<file path="src/rtl/motor_command_sequencer_pkg.sv">
// Shared definitions for the motor sequencer: direction codes (common with tone
// detection), sequencer state encoding and small decode helpers.
package motor_command_sequencer_pkg;

    typedef enum logic [2:0] {
        DIR_STRAIGHT = 3'b000,
        DIR_LEFT     = 3'b001,
        DIR_RIGHT    = 3'b010,
        DIR_BACK     = 3'b011,
        DIR_STOP     = 3'b100
    } dir_code_e;

    typedef enum logic [2:0] {
        ST_IDLE,
        ST_DEADTIME,
        ST_TURN,
        ST_SPIN,
        ST_CRUISE
    } seq_state_e;

    // Every code with bit 2 set collapses to STOP so 100/101/110/111 never differ.
    function automatic dir_code_e normalize_dir(input logic [2:0] code);
        return code[2] ? DIR_STOP : dir_code_e'(code);
    endfunction

    function automatic seq_state_e manoeuvre_for(input dir_code_e code);
        case (code)
            DIR_LEFT, DIR_RIGHT: return ST_TURN;
            DIR_BACK:            return ST_SPIN;
            default:             return ST_CRUISE;
        endcase
    endfunction

endpackage

</file>
<file path="src/rtl/motor_command_sequencer_if.sv">
// Command input and H-bridge drive signals of the motor sequencer.
interface motor_command_sequencer_if;
    logic [2:0] tdDIR;
    logic       motL_pwm;
    logic       motL_dir;
    logic       motR_pwm;
    logic       motR_dir;
    logic       busy;

    modport master (output tdDIR, input motL_pwm, motL_dir, motR_pwm, motR_dir, busy);
    modport slave  (input tdDIR, output motL_pwm, motL_dir, motR_pwm, motR_dir, busy);
endinterface

</file>
<file path="src/rtl/motor_command_sequencer_pwm_gen.sv">
// Free-running PWM counter shared by both motors, with one duty compare and
// enable per motor.
module motor_command_sequencer_pwm_gen #(
    parameter  int PWM_PERIOD = 2500,
    localparam int CNT_W      = $clog2(PWM_PERIOD + 1)
) (
    input  logic             clk,
    input  logic             rst,
    input  logic             l_en,
    input  logic [CNT_W-1:0] l_duty,
    input  logic             r_en,
    input  logic [CNT_W-1:0] r_duty,
    output logic             l_pwm,
    output logic             r_pwm
);
    logic [CNT_W-1:0] cnt_q;
    logic [CNT_W-1:0] cnt_d;

    always_comb begin
        cnt_d = (cnt_q == CNT_W'(PWM_PERIOD - 1)) ? '0 : cnt_q + 1'b1;
    end

    always_ff @(posedge clk) begin
        if (rst) cnt_q <= '0;
        else     cnt_q <= cnt_d;
    end

    // Counter never reaches PWM_PERIOD, so a duty at or above it is constant high.
    assign l_pwm = l_en && (cnt_q < l_duty);
    assign r_pwm = r_en && (cnt_q < r_duty);

endmodule

</file>
<file path="src/rtl/motor_command_sequencer.sv">
// Motor command sequencer: turns direction-code changes into timed manoeuvres
// (dead-time, pivot turn or spin, cruise) on the left/right H-bridges.
module motor_command_sequencer
    import motor_command_sequencer_pkg::*;
#(
    parameter int PWM_PERIOD  = 2500,
    parameter int DUTY_CRUISE = 1750,
    parameter int DUTY_TURN   = 1250,
    parameter int DEAD_CYCLES = 50_000,
    parameter int TURN_CYCLES = 25_000_000,
    parameter int BACK_CYCLES = 50_000_000
) (
    input  logic                     clk,
    input  logic                     rst,
    motor_command_sequencer_if.slave bus
);
    localparam int PWM_W   = $clog2(PWM_PERIOD + 1);
    localparam int TB_MAX  = (TURN_CYCLES > BACK_CYCLES) ? TURN_CYCLES : BACK_CYCLES;
    localparam int MAN_MAX = (TB_MAX > DEAD_CYCLES) ? TB_MAX : DEAD_CYCLES;
    localparam int MAN_W   = $clog2(MAN_MAX + 1);

    localparam logic [PWM_W-1:0] CRUISE_DUTY =
        PWM_W'((DUTY_CRUISE >= PWM_PERIOD) ? PWM_PERIOD : DUTY_CRUISE);
    localparam logic [PWM_W-1:0] TURN_DUTY =
        PWM_W'((DUTY_TURN >= PWM_PERIOD) ? PWM_PERIOD : DUTY_TURN);
    localparam logic [MAN_W-1:0] DEAD_LAST = MAN_W'(DEAD_CYCLES - 1);
    localparam logic [MAN_W-1:0] TURN_LAST = MAN_W'(TURN_CYCLES - 1);
    localparam logic [MAN_W-1:0] BACK_LAST = MAN_W'(BACK_CYCLES - 1);

    dir_code_e        cmd_q, cmd_d, last_cmd_q, last_cmd_d;
    dir_code_e        target_q, target_d, pending_q, pending_d;
    seq_state_e       state_q, state_d;
    logic             pending_valid_q, pending_valid_d;
    logic [MAN_W-1:0] man_cnt_q, man_cnt_d;
    logic             busy_q, busy_d, en_q, en_d;
    logic             l_dir_q, l_dir_d, r_dir_q, r_dir_d;
    logic [PWM_W-1:0] duty_q, duty_d;
    logic             cmd_event, man_done;
    logic             l_pwm, r_pwm;

    always_comb begin
        cmd_d           = normalize_dir(bus.tdDIR);
        last_cmd_d      = cmd_q;
        cmd_event       = (cmd_q != last_cmd_q);
        state_d         = state_q;
        target_d        = target_q;
        pending_valid_d = pending_valid_q;
        pending_d       = pending_q;
        man_cnt_d       = (man_cnt_q == '1) ? man_cnt_q : man_cnt_q + 1'b1;
        man_done        = 1'b0;

        case (state_q)
            ST_DEADTIME: man_done = (man_cnt_q == DEAD_LAST);
            ST_TURN:     man_done = (man_cnt_q == TURN_LAST);
            ST_SPIN:     man_done = (man_cnt_q == BACK_LAST);
            default:     man_done = 1'b0;
        endcase

        // A new command beats a manoeuvre ending in the same cycle.
        if (cmd_event && cmd_q == DIR_STOP) begin
            state_d         = ST_IDLE;
            pending_valid_d = 1'b0;
        end else if (cmd_event && (state_q == ST_TURN || state_q == ST_SPIN) && !man_done) begin
            pending_valid_d = 1'b1;
            pending_d       = cmd_q;
        end else if (cmd_event) begin
            state_d         = ST_DEADTIME;
            target_d        = cmd_q;
            pending_valid_d = 1'b0;
            man_cnt_d       = '0;
        end else if (man_done) begin
            man_cnt_d = '0;
            if (state_q == ST_DEADTIME) begin
                state_d = manoeuvre_for(target_q);
            end else if (pending_valid_q) begin
                state_d         = ST_DEADTIME;
                target_d        = pending_q;
                pending_valid_d = 1'b0;
            end else begin
                state_d = ST_CRUISE;
            end
        end

        busy_d  = (state_d == ST_DEADTIME) || (state_d == ST_TURN) || (state_d == ST_SPIN);
        l_dir_d = l_dir_q;
        r_dir_d = r_dir_q;
        en_d    = 1'b0;
        duty_d  = '0;
        case (state_d)
            ST_IDLE: begin
                l_dir_d = 1'b0;
                r_dir_d = 1'b0;
            end
            ST_TURN: begin
                l_dir_d = (target_d == DIR_RIGHT);
                r_dir_d = (target_d != DIR_RIGHT);
                en_d    = 1'b1;
                duty_d  = TURN_DUTY;
            end
            ST_SPIN: begin
                l_dir_d = 1'b0;
                r_dir_d = 1'b1;
                en_d    = 1'b1;
                duty_d  = TURN_DUTY;
            end
            ST_CRUISE: begin
                l_dir_d = 1'b1;
                r_dir_d = 1'b1;
                en_d    = 1'b1;
                duty_d  = CRUISE_DUTY;
            end
            default: ;
        endcase
    end

    always_ff @(posedge clk) begin
        if (rst) begin
            cmd_q           <= DIR_STOP;
            last_cmd_q      <= DIR_STOP;
            state_q         <= ST_IDLE;
            target_q        <= DIR_STOP;
            pending_valid_q <= 1'b0;
            pending_q       <= DIR_STOP;
            man_cnt_q       <= '0;
            busy_q          <= 1'b0;
            l_dir_q         <= 1'b0;
            r_dir_q         <= 1'b0;
            en_q            <= 1'b0;
            duty_q          <= '0;
        end else begin
            cmd_q           <= cmd_d;
            last_cmd_q      <= last_cmd_d;
            state_q         <= state_d;
            target_q        <= target_d;
            pending_valid_q <= pending_valid_d;
            pending_q       <= pending_d;
            man_cnt_q       <= man_cnt_d;
            busy_q          <= busy_d;
            l_dir_q         <= l_dir_d;
            r_dir_q         <= r_dir_d;
            en_q            <= en_d;
            duty_q          <= duty_d;
        end
    end

    motor_command_sequencer_pwm_gen #(.PWM_PERIOD(PWM_PERIOD)) u_pwm_gen (
        .clk    (clk),
        .rst    (rst),
        .l_en   (en_q),
        .l_duty (duty_q),
        .r_en   (en_q),
        .r_duty (duty_q),
        .l_pwm  (l_pwm),
        .r_pwm  (r_pwm)
    );

    assign bus.motL_pwm = l_pwm;
    assign bus.motR_pwm = r_pwm;
    assign bus.motL_dir = l_dir_q;
    assign bus.motR_dir = r_dir_q;
    assign bus.busy     = busy_q;

endmodule

</file>
<file path="src/flat_wrapper.sv">
// flat-port wrapper written by rule: the top's interface ports become plain ports
module motor_command_sequencer_flat import motor_command_sequencer_pkg::*;
#(
    parameter int PWM_PERIOD  = 2500,
    parameter int DUTY_CRUISE = 1750,
    parameter int DUTY_TURN   = 1250,
    parameter int DEAD_CYCLES = 50_000,
    parameter int TURN_CYCLES = 25_000_000,
    parameter int BACK_CYCLES = 50_000_000
)
  (clk, rst, bus_tdDIR, bus_motL_pwm, bus_motL_dir, bus_motR_pwm, bus_motR_dir, bus_busy);
  motor_command_sequencer_if bus_i ();
  input  logic clk;
  input  logic rst;
  input wire logic [$bits(bus_i.tdDIR)-1:0] bus_tdDIR;
  output wire logic [$bits(bus_i.motL_pwm)-1:0] bus_motL_pwm;
  output wire logic [$bits(bus_i.motL_dir)-1:0] bus_motL_dir;
  output wire logic [$bits(bus_i.motR_pwm)-1:0] bus_motR_pwm;
  output wire logic [$bits(bus_i.motR_dir)-1:0] bus_motR_dir;
  output wire logic [$bits(bus_i.busy)-1:0] bus_busy;
  assign bus_i.tdDIR = bus_tdDIR;
  assign bus_motL_pwm = bus_i.motL_pwm;
  assign bus_motL_dir = bus_i.motL_dir;
  assign bus_motR_pwm = bus_i.motR_pwm;
  assign bus_motR_dir = bus_i.motR_dir;
  assign bus_busy = bus_i.busy;
  motor_command_sequencer #(.PWM_PERIOD(PWM_PERIOD), .DUTY_CRUISE(DUTY_CRUISE), .DUTY_TURN(DUTY_TURN), .DEAD_CYCLES(DEAD_CYCLES), .TURN_CYCLES(TURN_CYCLES), .BACK_CYCLES(BACK_CYCLES)) u_core (.clk(clk), .rst(rst), .bus(bus_i));
endmodule
</file>
<file path="config.mk">
export PLATFORM = asap7
export DESIGN_NAME = motor_command_sequencer_flat
export DESIGN_NICKNAME = d
export VERILOG_FILES = /design/src/rtl/motor_command_sequencer_pkg.sv /design/src/rtl/motor_command_sequencer_if.sv /design/src/rtl/motor_command_sequencer_pwm_gen.sv /design/src/rtl/motor_command_sequencer.sv /design/src/flat_wrapper.sv
export SDC_FILE = /design/constraint.sdc
export NUM_CORES = 1
export LEC_CHECK = 0
export BUFFER_PORTS_ARGS = -buffer_cell BUFx4_ASAP7_75t_R
export CORE_ASPECT_RATIO = 0.8
export CORE_MARGIN = 1.2
export CORE_UTILIZATION = 65
export CORNER = TC
export CTS_CLUSTER_DIAMETER = 20
export CTS_CLUSTER_SIZE = 30
export DETAILED_ROUTE_END_ITERATION = 12
export GPL_ROUTABILITY_DRIVEN = 0
export GPL_TIMING_DRIVEN = 0
export PLACE_DENSITY = 0.87
export SLEW_MARGIN = 10
export SYNTH_ARGS = -nofsm -noshare
export SYNTH_HDL_FRONTEND = slang
export SYNTH_SLANG_ARGS = --single-unit
</file>
<file path="constraint.sdc">
# times in ps, capacitances in fF
create_clock -name clk -period 1060 [get_ports clk]
set_input_delay 0 -clock clk [delete_from_list [all_inputs] [get_ports clk]]
set_output_delay 0 -clock clk [all_outputs]
set_load 1 [all_outputs]
</file>
==> impl_results.md, run 1 <==
- Outcome: finished, final reports clean
- Residual DRC: 0
- Worst slew margin: 75.9%
- Buffers on Ports: 8
- Share of cells above drive strength 1: 32.7%
- H-tree depth: 3
- Flop and latch count out of synthesis: 61
- Setup ws final: 624 ps
- Vias per Instance: 7.43
- Area Overhead vs Synth: 10.6%
- DP Wirelength: 593 um
- Setup bufs post-CTS: 0
- Clock transition at path regs: 33 ps
- Root Driver: BUFx2
- Dominant synthesized flop cell: DFFHQNx1
- Final Setup Violations: 0
- CTS tree: built
- Critical path class: reg -> reg
- Vias in the first global route: 3143
- Critical path's slowest cell: DFFHQNx1
- M2 WL: 340 um
- Slew @ Worst Pin: 77.0 ps
- Total Wirelength: 836 um
- Critical-path maximum fanout: 8
- Worst Hold Slack: 11.2 ps
- Tcrit/Tclk final: 41.1%
- First-pass iteration count of the detailed router: 4
- GRT Total Usage: 8.69%
- R2R Path End: u_core.bus.motL_dir
- Routed wl M3: 402 um
- Hold path depth: 5
- Combinational share of power: 10.0%
- Hold crit path type: in -> reg
- Mapped cell area: 48.5 um^2
- Max incr delay on CP: 85 ps
- Die Y: 10.1 um
- CP startpoint kind: flip-flop
- Peak VDD IR: 0.950 mV
- Clk_skew: 6.42 ps
- Maxcap violations: 0
- Sw power: 0.0344 mW
- Synthesized area per cell: 0.130 um^2
- CP Cell Sequence: INVx1 > AND5x1 > OA211x2 > OA21x2 > AO21x1 > OA211x2 > OA221x2 > OR4x1 > AOI21x1
- Unrepaired setup endpoints after global routing: no
- Row cnt: 28
- Power Density: 2590 mW/mm^2
- Via count: 3439
- M4 Wirelength: 76 um
- Synth Instances: 372
- Die X-Extent: 12.1 um
- Fill cells: 357
- Max Freq: 2.30 GHz
- CP bufs+invs: 1
- Most frequent cells in the layout: DFFHQNx1, AND3x1, NAND2x1, BUFx2, INVx1
- Avg WL per Cell: 1.81 um
- Crit. End Element: flip-flop
- Core footprint: 72.7 um^2
- Critical Path RT: 1109 ps
- Total congestion overflow: 0
- Antenna-violating nets left: 0
- Worst Reg2Reg Path Length in Cells: 9
- TritonCTS sink count: 61
- Max Buffers Root-to-Sink: 2
- Most frequent cell on the critical path: OA211x2
- RR Startpoint: u_core.state_q[1]
- Starting Density: 66.8%
- Clock share of power: 39.1%
- Post-synth ARST share: 0%
- Final setup TNS: 0 ps
- Final slew viol count: 0
- Synth Warn #: 1
- Ports: 10
- Hold Path End: u_core.cmd_q[0]
- DR iter-0 viols: 83
- First-pass GRT wire length: 1.40 mm
- Clock latency on the worst-skew pair: 64 ps
- Worst EP arrival: 485 ps
- Die area: 122 um^2
- Lkg Pwr: 50.5 nW
- Most common cell after layout, fill and taps aside: DFFHQNx1
- Seq/Total Area, Yosys: 36.6%
- Final Hold Fails: 0
- Internal power: 0.105 mW
- Final Power: 0.139 mW
- Netlist cell types: 41
- Switching Fraction: 24.7%
- Total clock buffers created by CTS: 9
- Core Util, Final: 73.9%
- Mapped Nets: 377
- Fin crit period: 436 ps
- Hold path start: bus_tdDIR[0]
- Post-CTS resize count: 0
- Antenna diodes: 0
- Largest net degree at the start of global routing: 11
- Top cell family by delay on the critical path: compound AO/OA/AOI/OAI gates
- Reg power frac: 50.9%
- Reg-to-reg setup timing slack: 624 ps
- Place WS: 633 ps
- Nets: 408
-- sequential cells by signal, summed over array words and instances, names as in the netlist --
signal / count
u_core.bus.busy: 1
u_core.bus.motL_dir: 1
u_core.bus.motR_dir: 1
u_core.cmd_q: 3
u_core.duty_q: 3
u_core.en_q: 1
u_core.last_cmd_q: 3
u_core.man_cnt_q: 26
u_core.pending_q: 3
u_core.pending_valid_q: 1
u_core.state_q: 3
u_core.target_q: 3
u_core.u_pwm_gen.cnt_q: 12
-- layout make-up --
type | count | area [um^2] | share of cell area (%)
Clock buffer | 14 | 1.74 | 3.23
Timing Repair Buffer | 20 | 1.69 | 3.15
Sequential cell | 61 | 17.8 | 33.1
Inverter | 25 | 1.09 | 2.04
Clock inverter | 1 | 0.0729 | 0.136
Tap cell | 56 | 1.63 | 3.04
Buffer | 17 | 1.41 | 2.64
Multi-Input combinational cell | 269 | 28.2 | 52.6
-- worst register-to-register path: stages, from the launching register on --
cell      delay (ps)
DFFHQNx1          85
INVx1             47
AND5x1            40
OA211x2           32
OA21x2            27
AO21x1            41
OA211x2           56
OA221x2           41
OR4x1             41
AOI21x1           12
-- worst max path at each step --
stage                                    start                    to  slack (ps)  cells after the start
after CTS                    u_core.state_q[1]   u_core.bus.motR_dir         634                      9
after floorplan           u_core.man_cnt_q[18]  u_core.man_cnt_q[21]         664                      9
after global routing         u_core.state_q[1]   u_core.bus.motR_dir         615                      9
after detailed placement     u_core.state_q[1]   u_core.bus.motR_dir         633                      9
final                        u_core.state_q[1]   u_core.bus.motL_dir         624                      9
after global placement       u_core.state_q[1]   u_core.bus.motR_dir         637                      9
-- power by group through the flow --
| stage | clock network (mW) | registers [mW] | logic [mW] |
|---|---|---|---|
| floorplan | 0 | 0.0737 | 0.0111 |
| global placement | 0 | 0.0738 | 0.0128 |
| detailed placement | 0 | 0.0739 | 0.0130 |
| CTS | 0.0548 | 0.0708 | 0.0138 |
| global route | 0.0569 | 0.0709 | 0.0145 |
| finish | 0.0545 | 0.0709 | 0.0139 |
-- synthesized netlist by cell type, types with 3 or more instances --
cell      number  area [um^2]
AND2x2        24         2.10
AND3x1        36         3.15
AND4x1         7        0.714
AND5x1         3        0.350
AO21x1         6        0.525
AO22x1         3        0.394
AOI211x1       3        0.525
AOI21x1        5        0.583
BUFx2          9        0.656
BUFx3          7        0.612
DFFHQNx1      61         17.8
INVx1         25         1.09
NAND2x1       34         2.97
NOR2x1        24         2.10
NOR3x1         5        0.802
OA211x2        5        0.583
OA21x2        11         1.12
OAI21x1       10         1.17
OAI22x1        3        0.437
OR2x2         15         1.31
OR3x1         23         2.01
OR4x1         13         1.33
OR5x1          4        0.467
XNOR2x2        4        0.642
XOR2x2        10         1.60
-- metrics by stage --
step                instance area (um^2)  std cells
global placement                    51.0        436
finish                              53.7        463
CTS                                 53.7        463
global route                        53.7        463
floorplan                           48.5        372
detailed placement                  51.0        436
-- per-layer routing --
layer / GRT usage (%) / up-vias
M7: 0 / -
M2: 20.4 / 1827
M4: 3.15 / 27
M1: - / 1371
M6: 0 / 2
M5: 1.99 / 2
M3: 16.6 / 210
-- repair_timing --
item | CTS | global route
hold buffers | 12 | 0
setup endpoints to repair | 0 | 0
endpoints found under the hold margin | 31 | 0
-- cell families (layout without fill, tap and decap cells) --
| group | Yosys count | count (layout) | synth area share [%] |
|---|---|---|---|
| AND/OR/NAND/NOR | 193 | 193 | 37.0 |
| XOR/XNOR | 14 | 14 | 4.63 |
| adder cells (fa/ha/maj) | 1 | 1 | 0.270 |
| AO/OA/AOI/OAI | 61 | 61 | 16.3 |
| flip-flops | 61 | 61 | 36.6 |
| buffers and inverters | 42 | 77 | 5.17 |
Note: power is estimated with default switching activity, not from simulation.
==> inputs of run 2 (changes only) <==
- CORE_UTILIZATION: 65 -> 62
- PLACE_DENSITY: 0.87 -> 0.84
- clock period: 1060 -> 430 ps (I/O delays scaled with it)
==> impl_results.md, run 2 (same netlist as run 1, synthesis figures left out) <==
- Ports: 10
- Total clock buffers created by CTS: 9
- Maxcap violations: 0
- Outcome: finished, final reports clean
- Buffers on Ports: 8
- Final setup TNS: 0 ps
- Share of cells above drive strength 1: 34.1%
- Area Overhead vs Synth: 12.1%
- M4 Wirelength: 79 um
- Biggest register: u_core.man_cnt_q
- Critical path class: reg -> reg
- Starting Density: 65.3%
- Largest regs: u_core.man_cnt_q: 26 flops, u_core.u_pwm_gen.cnt_q: 12 flops
- Via count: 3349
- Power Density: 6910 mW/mm^2
- Design Area, Final: 54.4 um^2
- Core Util, Final: 73.2%
- Nets: 408
- Die X-Extent: 12.3 um
- Vias per Instance: 7.22
- Most common cell after layout, fill and taps aside: DFFHQNx1
- Antenna-violating nets left: 0
- Tcrit/Tclk final: 96.8%
- Die area: 127 um^2
- Sw power: 0.0886 mW
- Clk_skew: 6.32 ps
- First-pass GRT wire length: 1.39 mm
- Final Hold Fails: 0
- Vias in the first global route: 3026
- Row cnt: 28
- Residual DRC: 0
- Largest net degree at the start of global routing: 12
- Fin crit period: 416 ps
- Setup bufs post-CTS: 0
- Clock transition at path regs: 36 ps
- Worst EP arrival: 468 ps
- Total Wirelength: 840 um
- Critical Path RT: 482 ps
- Slew @ Worst Pin: 74.6 ps
- First-pass iteration count of the detailed router: 4
- Avg WL per Cell: 1.81 um
- Final Power: 0.376 mW
- Die Y: 10.3 um
- Combinational share of power: 9.1%
- Routed wl M3: 406 um
- Area after DPL: 51.0 um^2
- Total congestion overflow: 0
- CTS tree: built
- Root Driver: BUFx2
- TritonCTS sink count: 61
- Critical-path maximum fanout: 6
- Final slew viol count: 0
- Max reg flops: 26
- DP Wirelength: 600 um
- Switching Fraction: 23.6%
- Crit. End Element: flip-flop
- Max Buffers Root-to-Sink: 2
- Unrepaired setup endpoints after global routing: no
- Internal power: 0.287 mW
- Worst Reg2Reg Path Length in Cells: 8
- GRT Total Usage: 8.30%
- Hold path depth: 5
- Lkg Pwr: 51.7 nW
- Clock latency on the worst-skew pair: 64 ps
- Core footprint: 74.3 um^2
- Most frequent cells in the layout: DFFHQNx1, AND3x1, NAND2x1, BUFx2
- Peak VDD IR: 2.60 mV
- Hold crit path type: in -> reg
- Max Freq: 2.40 GHz
- Worst slew margin: 76.7%
- Antenna diodes: 0
- Clock share of power: 44.5%
- CP startpoint kind: flip-flop
- DR iter-0 viols: 77
- Final Setup Violations: 0
- Reg power frac: 46.4%
- H-tree depth: 3
- Fill cells: 357
- M2 WL: 342 um
[run 2: critical path, stage by stage, from the launching register on]
cell	delay, ps
DFFHQNx1	78
OR5x1	54
OR4x2	59
OR2x2	37
OR4x2	56
OR3x1	42
OR3x1	37
NAND2x1	13
AND3x2	28
[run 2: layer usage]
layer	up-vias	part of all wire (%)	GRT usage (%)
M6	0	0	0
M1	1371	-	-
M4	15	9.4	2.49
M7	-	0	0
M2	1788	41	20.2
M5	0	1.3	1.51
M3	175	48	15.9
[run 2: what timing repair did]
| item | CTS | global route |
|---|---|---|
| hold buffers | 12 | 0 |
| setup endpoints to repair | 0 | 4 |
| hold endpoints to repair | 31 | 0 |
| gates resized for setup | 0 | 5 |
[run 2: final timing paths]
kind	slack, ps	start	end
worst max-delay path	14	u_core.man_cnt_q[12]	u_core.man_cnt_q[21]
worst min-delay path	7	bus_tdDIR[1]	u_core.cmd_q[1]
worst max register to register	14	u_core.man_cnt_q[12]	u_core.man_cnt_q[21]
worst min register to register	61	u_core.pending_q[2]	u_core.pending_q[2]
[run 2: cell type report]
type / count / area [um^2] / area share (%)
plain buffers: 17 / 1.41 / 2.60
flip-flops and latches: 61 / 17.8 / 32.7
clock inverters: 1 / 0.102 / 0.188
inverters: 25 / 1.11 / 2.04
repair buffers: 20 / 1.69 / 3.11
well taps: 56 / 1.63 / 3.00
clock buffers: 15 / 2.26 / 4.15
multi-input cells: 269 / 28.4 / 52.2
[run 2: metrics by stage]
stage / hold WS (ps) / instances / worst slack (ps)
5_1_grt: 2.45 / 464 / 0.490
4_1_cts: 6.02 / 464 / 3.34
2_1_floorplan: 6.47 / 372 / 34.1
3_3_place_gp: 31.6 / 436 / 6.21
3_5_place_dp: 31.8 / 436 / 6.79
6_report: 7.48 / 464 / 13.7
[run 2: power groups by stage]
stage | Combinational [mW] | Clock (mW) | Sequential, mW
floorplan | 0.0274 | 0 | 0.182
finish | 0.0342 | 0.167 | 0.175
global route | 0.0357 | 0.173 | 0.175
CTS | 0.0340 | 0.168 | 0.175
global placement | 0.0316 | 0 | 0.182
detailed placement | 0.0320 | 0 | 0.182
==> inputs of run 3 (changes only) <==
- PLACE_DENSITY: 0.84 -> 0.82
==> impl_results.md, run 3 (same netlist as run 1, synthesis figures left out) <==
- Worst Hold Slack: 11.2 ps
- Max Freq: 2.39 GHz
- Ports: 10
- Die X-Extent: 12.3 um
- Sw power: 0.0840 mW
- Hold path start: bus_tdDIR[0]
- First-pass iteration count of the detailed router: 3
- Critical-path maximum fanout: 8
- Hold path depth: 5
- DP Wirelength: 593 um
- Core footprint: 74.3 um^2
- Outcome: finished, final reports clean
- Clock transition at path regs: 31 ps
- TritonCTS sink count: 61
- Clk_skew: 6.77 ps
- Place WS: 3.47 ps
- Tcrit/Tclk final: 97.3%
- Critical path's slowest cell: DFFHQNx1
- Nets: 408
- Die Y: 10.3 um
- Core Util, Final: 72.4%
- Final setup TNS: 0 ps
- Peak VDD IR: 2.60 mV
- Die area: 127 um^2
- CP Cell Sequence: INVx2 > AND2x2 > AO21x1 > OA211x2 > AND4x1 > OA211x2 > OA221x2 > OR4x1 > AOI21x1
- Share of cells above drive strength 1: 33.8%
- Combinational share of power: 10.0%
- Most frequent cells in the layout: DFFHQNx1, AND3x1, NAND2x1, BUFx2
- Total clock buffers created by CTS: 9
- Total Wirelength: 839 um
- Reg-to-reg setup timing slack: 12 ps
- Area Overhead vs Synth: 10.9%
- Internal power: 0.255 mW
- Worst slew margin: 75.4%
- Vias per Instance: 7.48
- Max Buffers Root-to-Sink: 2
- Max incr delay on CP: 84 ps
- Starting Density: 65.3%
- Switching Fraction: 24.7%
- R2R Path End: u_core.bus.motL_dir
- Max reg flops: 26
- Via count: 3473
- Row cnt: 28
- RR Startpoint: u_core.state_q[1]
- Fin crit period: 418 ps
- Antenna diodes: 0
- Critical Path RT: 479 ps
- Power Density: 6300 mW/mm^2
- Largest net degree at the start of global routing: 11
- CP startpoint kind: flip-flop
- Antenna-violating nets left: 0
- Final Setup Violations: 0
- Clock share of power: 38.5%
- Root Driver: BUFx2
- Largest regs: u_core.man_cnt_q: 26 flops, u_core.u_pwm_gen.cnt_q: 12 flops
- Reg power frac: 51.5%
- Unrepaired setup endpoints after global routing: no
- Total congestion overflow: 0
- Setup ws final: 11.6 ps
- CTS tree: built
- Buffers on Ports: 8
- DR iter-0 viols: 95
- Most frequent cell on the critical path: OA211x2
- Slew @ Worst Pin: 78.8 ps
- Maxcap violations: 0
- Biggest register: u_core.man_cnt_q
- Final Hold Fails: 0
- First-pass GRT wire length: 1.38 mm
- Worst EP arrival: 467 ps
- Critical path class: reg -> reg
- Lkg Pwr: 50.6 nW
- Residual DRC: 0
- H-tree depth: 3
- Crit. End Element: flip-flop
- Avg WL per Cell: 1.81 um
- Vias in the first global route: 3102
- Hold crit path type: in -> reg
- Hold Path End: u_core.cmd_q[0]
- Clock latency on the worst-skew pair: 64 ps
- Final slew viol count: 0
- Worst Reg2Reg Path Length in Cells: 9
- GRT Total Usage: 8.13%
- Most common cell after layout, fill and taps aside: DFFHQNx1
[run 3: stage by stage]
stage               power (mW)  area, um^2  std cells
floorplan                0.209        48.5        372
global placement         0.214        51.0        436
detailed placement       0.214        51.0        436
CTS                      0.340        53.7        464
global route             0.347        53.8        464
finish                   0.339        53.8        464
[run 3: how the worst max path moves through the flow]
| stage | slack, ps | end | start | depth (start not counted) |
|---|---|---|---|---|
| floorplan | 34 | u_core.man_cnt_q[21] | u_core.man_cnt_q[18] | 9 |
| global placement | 7 | u_core.bus.motR_dir | u_core.state_q[1] | 9 |
| detailed placement | 3 | u_core.bus.motR_dir | u_core.state_q[1] | 9 |
| CTS | 3 | u_core.bus.motR_dir | u_core.state_q[1] | 9 |
| global route | 2 | u_core.bus.motR_dir | u_core.state_q[1] | 9 |
| finish | 12 | u_core.bus.motL_dir | u_core.state_q[1] | 9 |
[run 3: timing repair]
item,in CTS,in global routing
endpoints found under the hold margin,31,0
hold buffers,12,0
setup endpoints to repair,0,5
gates resized for setup,0,4
setup buffers,0,0
[run 3: critical path: cells and delay by family, from the launching register on]
| family | cells | cell delay (ps) |
|---|---|---|
| AND/OR/NAND/NOR | 3 | 111 |
| buffers and inverters | 1 | 31 |
| AO/OA/AOI/OAI | 5 | 174 |
| flip-flops | 1 | 84 |
[run 3: final cells by class]
type / instances / area (um^2)
Timing Repair Buffer: 20 / 1.69
Inverter: 25 / 1.11
Tap cell: 56 / 1.63
Buffer: 17 / 1.41
Clock buffer: 15 / 1.72
Fill cell: 375 / 20.5
Sequential cell: 61 / 17.8
Multi-Input combinational cell: 269 / 28.4
Clock inverter: 1 / 0.0729
[run 3: power by group through the flow]
stage                     logic (mW)  registers, mW  clock network (mW)
final                         0.0340          0.175               0.130
after global routing          0.0355          0.175               0.137
after CTS                     0.0338          0.175               0.132
after detailed placement      0.0320          0.182                   0
after global placement        0.0316          0.182                   0
after floorplan               0.0274          0.182                   0
[run 3: layer usage]
layer	routed length (um)	global-route usage [%]	vias up
M7	0	0	-
M6	0	0	0
M5	12	1.95	0
M4	83	2.84	18
M3	399	15.2	205
M2	344	19.6	1879
M1	-	-	1371
